<file path="src/rtl/ring_decoder.sv">
`default_nettype none
// ============================================================================
//  Module      : ring_decoder
//  Description : Receive-side monitor for a one-hot right-rotating ring bus.
//                Samples the ring word when ring_valid is high, decodes it to
//                a binary phase, checks each step against the rotation, locks
//                after LOCK_CNT consecutive good steps, flags one-hot and step
//                errors, and counts full revolutions while locked.
//  Revision    : 1.0  initial release
// ----------------------------------------------------------------------------
//  Ports
//    clk          in   1   rising-edge clock
//    reset        in   1   asynchronous reset, active low
//    ring_in      in   N   one-hot ring word
//    ring_valid   in   1   qualifies ring_in
//    phase        out  PW  phase of the last accepted one-hot sample
//    phase_valid  out  1   pulse: phase updated this cycle
//    lock         out  1   high while in LOCKED
//    onehot_err   out  1   pulse: valid sample was zero or multi-hot
//    step_err     out  1   pulse: locked, one-hot, but not the expected word
//    rev_pulse    out  1   pulse: locked good step landed on phase 0
//    rev_count    out  16  wrapping revolution counter
// ============================================================================
module ring_decoder #(
  parameter int N        = 4,
  parameter int LOCK_CNT = 3,
  localparam int PW      = (N > 1) ? $clog2(N) : 1
) (
  input  logic          clk,
  input  logic          reset,
  input  logic [N-1:0]  ring_in,
  input  logic          ring_valid,
  output logic [PW-1:0] phase,
  output logic          phase_valid,
  output logic          lock,
  output logic          onehot_err,
  output logic          step_err,
  output logic          rev_pulse,
  output logic [15:0]   rev_count
);

  typedef enum logic [1:0] {
    ST_HUNT   = 2'd0,
    ST_VERIFY = 2'd1,
    ST_LOCKED = 2'd2
  } state_t;

  localparam logic [3:0] LOCK_TGT = 4'(LOCK_CNT);

  state_t        state_q,       state_d;
  logic [N-1:0]  word_q,        word_d;
  logic [3:0]    good_cnt_q,    good_cnt_d;
  logic [PW-1:0] phase_q,       phase_d;
  logic          phase_valid_q, phase_valid_d;
  logic          lock_q,        lock_d;
  logic          onehot_err_q,  onehot_err_d;
  logic          step_err_q,    step_err_d;
  logic          rev_pulse_q,   rev_pulse_d;
  logic [15:0]   rev_count_q,   rev_count_d;

  logic          sample_onehot;
  logic [PW-1:0] sample_phase;
  logic [N-1:0]  expected_word;
  logic          good_step;
  logic [3:0]    good_cnt_inc;

  // Decode: bit 0 is phase 0, then the set bit walks downward from N-1,
  // so phase = (N - idx) mod N.
  always_comb begin
    sample_phase = '0;
    for (int i = 0; i < N; i++) begin
      if (ring_in[i]) begin
        sample_phase = PW'((N - i) % N);
      end
    end
  end

  assign sample_onehot = $onehot(ring_in);
  assign expected_word = {word_q[0], word_q[N-1:1]};
  assign good_step     = sample_onehot && (ring_in == expected_word);
  assign good_cnt_inc  = good_cnt_q + 4'd1;

  always_comb begin
    state_d       = state_q;
    word_d        = word_q;
    good_cnt_d    = good_cnt_q;
    phase_d       = phase_q;
    phase_valid_d = 1'b0;
    onehot_err_d  = 1'b0;
    step_err_d    = 1'b0;
    rev_pulse_d   = 1'b0;
    rev_count_d   = rev_count_q;

    if (ring_valid) begin
      if (!sample_onehot) begin
        // Corrupt word: drop back to hunting, keep the last good phase.
        onehot_err_d = 1'b1;
        state_d      = ST_HUNT;
        good_cnt_d   = '0;
      end else begin
        phase_d       = sample_phase;
        phase_valid_d = 1'b1;
        word_d        = ring_in;
        unique case (state_q)
          ST_HUNT: begin
            good_cnt_d = '0;
            state_d    = ST_VERIFY;
          end
          ST_VERIFY: begin
            if (good_step) begin
              good_cnt_d = good_cnt_inc;
              if (good_cnt_inc == LOCK_TGT) begin
                state_d = ST_LOCKED;
              end
            end else begin
              good_cnt_d = '0;
            end
          end
          ST_LOCKED: begin
            if (good_step) begin
              if (sample_phase == '0) begin
                rev_pulse_d = 1'b1;
                rev_count_d = rev_count_q + 16'd1;
              end
            end else begin
              step_err_d = 1'b1;
              good_cnt_d = '0;
              state_d    = ST_VERIFY;
            end
          end
          default: begin
            state_d    = ST_HUNT;
            good_cnt_d = '0;
          end
        endcase
      end
    end

    lock_d = (state_d == ST_LOCKED);
  end

  always_ff @(posedge clk or negedge reset) begin
    if (!reset) begin
      state_q       <= ST_HUNT;
      word_q        <= '0;
      good_cnt_q    <= '0;
      phase_q       <= '0;
      phase_valid_q <= 1'b0;
      lock_q        <= 1'b0;
      onehot_err_q  <= 1'b0;
      step_err_q    <= 1'b0;
      rev_pulse_q   <= 1'b0;
      rev_count_q   <= '0;
    end else begin
      state_q       <= state_d;
      word_q        <= word_d;
      good_cnt_q    <= good_cnt_d;
      phase_q       <= phase_d;
      phase_valid_q <= phase_valid_d;
      lock_q        <= lock_d;
      onehot_err_q  <= onehot_err_d;
      step_err_q    <= step_err_d;
      rev_pulse_q   <= rev_pulse_d;
      rev_count_q   <= rev_count_d;
    end
  end

  assign phase       = phase_q;
  assign phase_valid = phase_valid_q;
  assign lock        = lock_q;
  assign onehot_err  = onehot_err_q;
  assign step_err    = step_err_q;
  assign rev_pulse   = rev_pulse_q;
  assign rev_count   = rev_count_q;

endmodule
`default_nettype wire

</file>
<file path="config.mk">
export PLATFORM = ihp-sg13g2
export DESIGN_NAME = ring_decoder
export DESIGN_NICKNAME = d
export VERILOG_FILES = /design/src/rtl/ring_decoder.sv
export SDC_FILE = /design/constraint.sdc
export NUM_CORES = 1
export LEC_CHECK = 0
export BUFFER_PORTS_ARGS = -buffer_cell sg13g2_buf_2
export CORE_AREA = 20 20 112 115
export DETAILED_ROUTE_END_ITERATION = 16
export DIE_AREA = 0 0 132 135
export HOLD_SLACK_MARGIN = 0.08
export PLACE_DENSITY = 0.51
export SLEW_MARGIN = 20
export SYNTH_ARGS = -nofsm -noshare
export SYNTH_HDL_FRONTEND = slang
export SYNTH_SLANG_ARGS = --single-unit
</file>
<file path="constraint.sdc">
create_clock -name clk -period 4.2 [get_ports clk]
set_input_delay 0.84 -clock clk [delete_from_list [all_inputs] [get_ports clk]]
set_output_delay 0.84 -clock clk [all_outputs]
set_load 0.005 [all_outputs]
</file>
==> impl_metrics.yaml, run 1 <==
outcome:
  outcome: "finished clean"
synth:
  synth_common_cells: "dfrbpq_1 (33), xnor2_1 (18), a21oi_1 (11)"
  synth_top_area_cell: "dfrbpq_1"
  avgSynthCellArea_sq_um: 18.9
  syn_nets: 159
  ys_seq_area_share_pct: 56.3
  synth_most_common_cell: "dfrbpq_1"
  synthCells: 152
  yosys_warnings: 1
  synth_top_area_share_pct: 56.3
  ys.flop_type: "dfrbpq_1"
  synthesis.area_sq_mm: 0.00287
  synth-seq-cells: 33
  yosysUniqueCellTypes: 24
  yosys-top-cells-area: "dfrbpq_1 (56%), xnor2_1 (9.1%), mux2_1 (3.8%)"
floorplan:
  num_io_pins: 30
  die_w_microns: 132
  tapCellCount: 0
  dieArea_sq_mm: 0.0178
  initial_core_util_pct: 34.5
  num_rows: 24
  die_h_microns: 135
  core_area_sq_mm: 0.00832
grt:
  grt_start_max_net_pins: 9
  antenna_found_initial: 0
  grt-ovfl-total: 0
  grt_pass1_vias: 1316
  grtUsageTotal_pct: 4.28
  grt_pass1_wl_microns: 8220
layout:
  antenna_cells: 0
  drive_above_1_share_pct: 19.3
  final_util_pct: 40.2
  layout.nets: 204
  area_growth_pct: 16.3
  finalNonFillerCells: 202
clock_tree:
  cts_resized: 0
  clkTransAtPathRegs_ns: 0.04
  cts_sinks: 33
  h-tree-depth: 3
  cts_tree: "built"
  clk_path_buf_depth: 2
  root_buffer: "buf_4"
  cts_setup_buffers: 0
  hold_buffers: 0
  clk_latency_ns: 0.22
  cts_made_buffers: 9
sta:
  drv_fanout: 0
  hold_ws_ns: 0.283
  slew_violations: 0
  tightest_slew_ns: 0.494
  rsz0062_at_grt: "false"
  fmax_mhz: 500
  finalHoldViolations: 0
  fin_crit_ns: 2.00
  fin_skew_ns: 0.00281
  fin_tns_setup_ns: 0
  relSlewSlack_pct: 80.3
  period_share_pct: 47.6
  setup_viol: 0
critical_path:
  worstPathCellList: "buf_2, xnor2_1, nand4_1, nor4_2, buf_1, nand4_1, xnor2_1"
  worstSetupStartpointType: "input pin"
  critical_path_class: "input pin to flip-flop"
  timing.rr.start: "word_q[2]"
  required_ns: 4.31
  crit_path_max_incr_delay_ns: 0.32
  critPathBufInv: 2
  cp-end-kind: "flip-flop"
  worstPathArrival_ns: 2.11
  path_delay_family: "simple AND/OR/NAND/NOR gates"
  path_max_fanout: 7
  slowest_stage: "nand4_1"
  rrSetupSlack_ns: 2.72
  cp-startpoint: "ring_in[1]"
drt:
  drt-metal2-wl_microns: 2670
  wl_metal4_microns: 49
  dr_wl_metal3_microns: 2280
  ant_nets: 0
  routed-via-count: 1218
  route.detailed.drc: 0
  wl_per_cell_microns: 24.8
  viasPerCell: 6.03
  wirelength_microns: 5000
  firstDrtPassIters: 3
  first_iter_violations: 48
worst_hold_path:
  min_path_type: "flip-flop to flip-flop"
  hp-start: "rev_count[15]"
pwr:
  leakage_uw: 0.321
  powerDensity_mw_per_mm2: 195
  ir_drop_mv: 1.72
placed_design:
  placedCellCount: 186
  place_congestion: 0.505
  hpwl_microns: 3750
  io_buffers: 29
flow_run:
  cap_violations: 0
[layout by cell type, fill, tap and decap left out, drive strengths merged]
master,Yosys,routed
and2,2,2
nand2b,3,3
and3,1,1
inv,7,14
or2,2,2
nand4,6,6
xor2,3,3
nor2,7,7
a221oi,1,1
mux2,6,6
a21o,2,2
a21oi,11,11
or3,3,3
xnor2,18,18
nor2b,2,2
nand3,10,10
nand2,10,10
and4,2,2
nor3,9,9
buf,1,44
o21ai,10,10
dfrbpq,33,33
nor4,3,3
[flip-flops by register name, indices dropped and copies added, names as in the netlist]
name	count
word_q	4
lock	1
state_q	2
rev_count	16
rev_pulse	1
onehot_err	1
phase	2
phase_valid	1
good_cnt_q	4
step_err	1
[kinds of logic (layout without fill, tap and decap cells)]
logic type / Yosys count / count (layout) / share of synthesized area [%]
flops: 33 / 33 / 56.3
mux: 6 / 6 / 3.79
buf+inv: 8 / 58 / 1.58
compound gates: 24 / 24 / 8.02
xor+xnor: 21 / 21 / 10.6
simple gates: 60 / 60 / 19.7
[per-stage QoR]
step | cell area (sq um) | setup WS (ns) | total power [uW]
floorplan | 2870 | 2.23 | 477
global placement | 3170 | 2.02 | 495
detailed placement | 3170 | 1.95 | 496
CTS | 3340 | 2.19 | 659
global route | 3340 | 2.06 | 677
finish | 3340 | 2.20 | 652
[per-layer routing]
metal	share of wire [%]	track usage, %	up-vias
Metal5	0	0	-
Metal4	0.98	0.0816	0
Metal3	46	7.10	8
Metal2	53	10.4	554
Metal1	-	-	656
[report_power, final]
group          internal (uW)  switching [uW]
clock network           83.4            78.1
logic                   17.9            21.5
registers                444            6.18
[final cells by class]
| class | count | area (sq um) |
|---|---|---|
| inverters | 7 | 38.1 |
| flip-flops and latches | 33 | 1620 |
| multi-input cells | 111 | 1210 |
| clock buffers | 9 | 131 |
| repair buffers | 35 | 307 |
| fillers | 537 | 4980 |
| clock inverters | 7 | 38.1 |
[final timing paths]
path                                  to  cells past startpoint
setup / recovery           rev_count[12]                      7
setup reg to reg           rev_count[12]                      6
hold reg to reg            rev_count[15]                      1
hold / removal             rev_count[15]                      1
max in group asynchronous  rev_count[12]                      3
min in group asynchronous  good_cnt_q[2]                      1
Note: power is estimated with default switching activity, not from simulation.
==> inputs of run 2 (changes only) <==
- clock period: 4.2 -> 1.9 ns (I/O delays scaled with it)
==> run 2 against run 1 <==
  * Register-to-register slack got worse by 2.2 ns
  * Power grew 120%
  * Cell count grew 2.0%
  * First-iteration DRC count up 38%
  * Flip-flop and latch count is the same
  * Global-route usage shrank 0.14 points
  * Non-clock buffer count is 4 higher
  * Sequential power increased by 120%
  * Clock skew about the same
  * Largest power group unchanged
==> impl_metrics.yaml, run 2 (synthesized netlist as in run 1, its figures left out) <==
critical_path:
  worst_r2r_path_depth: 6
  worstSetupEndpoint: "rev_count[12]"
  cp-end-kind: "flip-flop"
  timing.rr.start: "state_q[1]"
  r2r-end: "rev_count[12]"
  critical_path_class: "input pin to flip-flop"
  cp-startpoint: "ring_valid"
  worstSetupStartpointType: "input pin"
  required_ns: 2.01
  path_max_fanout: 7
  rrSetupSlack_ns: 0.52
  worstPathArrival_ns: 1.50
sta:
  slew_violations: 0
  finalHoldViolations: 0
  drv_fanout: 0
  fin_tns_setup_ns: 0
  setup_viol: 0
  relSlewSlack_pct: 85.2
  fin_skew_ns: 0.00316
  fmax_mhz: 720
  tightest_slew_ns: 0.370
  period_share_pct: 73.1
  worst_slack_ns: 0.510
  fin_crit_ns: 1.39
  rsz0062_at_grt: "false"
clock_tree:
  cts_resized: 0
  hold_buffers: 0
  cts_setup_buffers: 0
  clkTransAtPathRegs_ns: 0.04
  h-tree-depth: 3
  root_buffer: "buf_4"
  cts_made_buffers: 9
  clk_path_buf_depth: 2
  cts_sinks: 33
  cts_tree: "built"
  clk_latency_ns: 0.22
placed_design:
  placedCellCount: 190
  io_buffers: 29
  hpwl_microns: 3850
  place_ws_ns: 0.266
  place_congestion: 0.505
layout:
  largest_register_ff_count: 16
  final_cell_mix: "dfrbpq_1 (33), buf_2 (30), xnor2_1 (18)"
  antenna_cells: 0
  layout.nets: 208
  area_growth_pct: 17.4
  finalNonFillerCells: 206
  final_util_pct: 40.5
  layout_commonest_cell: "dfrbpq_1"
  drive_above_1_share_pct: 19.4
worst_hold_path:
  hold_depth: 1
  min_path_type: "flip-flop to flip-flop"
drt:
  first_iter_violations: 66
  routed-via-count: 1243
  firstDrtPassIters: 4
  ant_nets: 0
  wl_per_cell_microns: 24.2
  wirelength_microns: 4980
  route.detailed.drc: 0
  viasPerCell: 6.03
floorplan:
  num_rows: 24
  tapCellCount: 0
  die_h_microns: 135
  initial_core_util_pct: 34.5
  num_io_pins: 30
  dieArea_sq_mm: 0.0178
  core_area_sq_mm: 0.00832
  die_w_microns: 132
flow_run:
  cap_violations: 0
grt:
  grt_pass1_vias: 1278
  grt_start_max_net_pins: 9
  grt-ovfl-total: 0
  grt_pass1_wl_microns: 7890
  antenna_found_initial: 0
  grtUsageTotal_pct: 4.14
outcome:
  outcome: "finished clean"
pwr:
  leakage_uw: 0.326
  ir_drop_mv: 4.78
  powerDensity_mw_per_mm2: 427
run 2: cell types whose count changed in the layout (fill, tap and decap cells not counted):
cell / change
buf_2: +1
buf_1: +3
run 2: worst min-delay path by stage:
stage	start	endpoint	slack, ns
final	rev_count[15]	rev_count[15]	0.28
after global placement	phase[0]	phase[0]	0.28
after floorplan	rev_count[15]	rev_count[15]	0.27
after CTS	rev_count[15]	rev_count[15]	0.29
after detailed placement	rev_count[15]	rev_count[15]	0.27
after global routing	rev_count[15]	rev_count[15]	0.29
run 2: layout make-up:
type                            instances  area, sq um
Clock buffer                            9          131
Fill cell                             500         4950
Multi-Input combinational cell        111         1210
Sequential cell                        33         1620
Clock inverter                          7         38.1
Timing Repair Buffer                   39          337
Inverter                                7         38.1
run 2: where the power goes:
part,internal [uW],switching (uW),total [uW]
Combinational,41.4,49.2,90.6
Clock,184,167,352
Sequential,983,13.5,996
Total,1210,230,1440
run 2: per-layer routing:
metal | GRT usage (%) | routed length [microns] | vias to the layer above
Metal1 | - | - | 664
Metal4 | 0 | 51 | 0
Metal5 | 0 | 0 | -
Metal3 | 6.86 | 2410 | 15
Metal2 | 10.1 | 2520 | 564
run 2: through the flow:
step / power (uW) / hold slack (ns) / cell area, sq um
2_1_floorplan: 1060 / 0.268 / 2870
3_3_place_gp: 1100 / 0.277 / 3200
3_5_place_dp: 1100 / 0.273 / 3200
4_1_cts: 1450 / 0.286 / 3370
5_1_grt: 1490 / 0.294 / 3370
6_report: 1440 / 0.280 / 3370
run 2: critical path, stage by stage:
cell	delay [ns]
buf_2	0.08
inv_1	0.11
or3_1	0.23
nor4_2	0.24
buf_1	0.19
nand4_1	0.15
xnor2_1	0.12
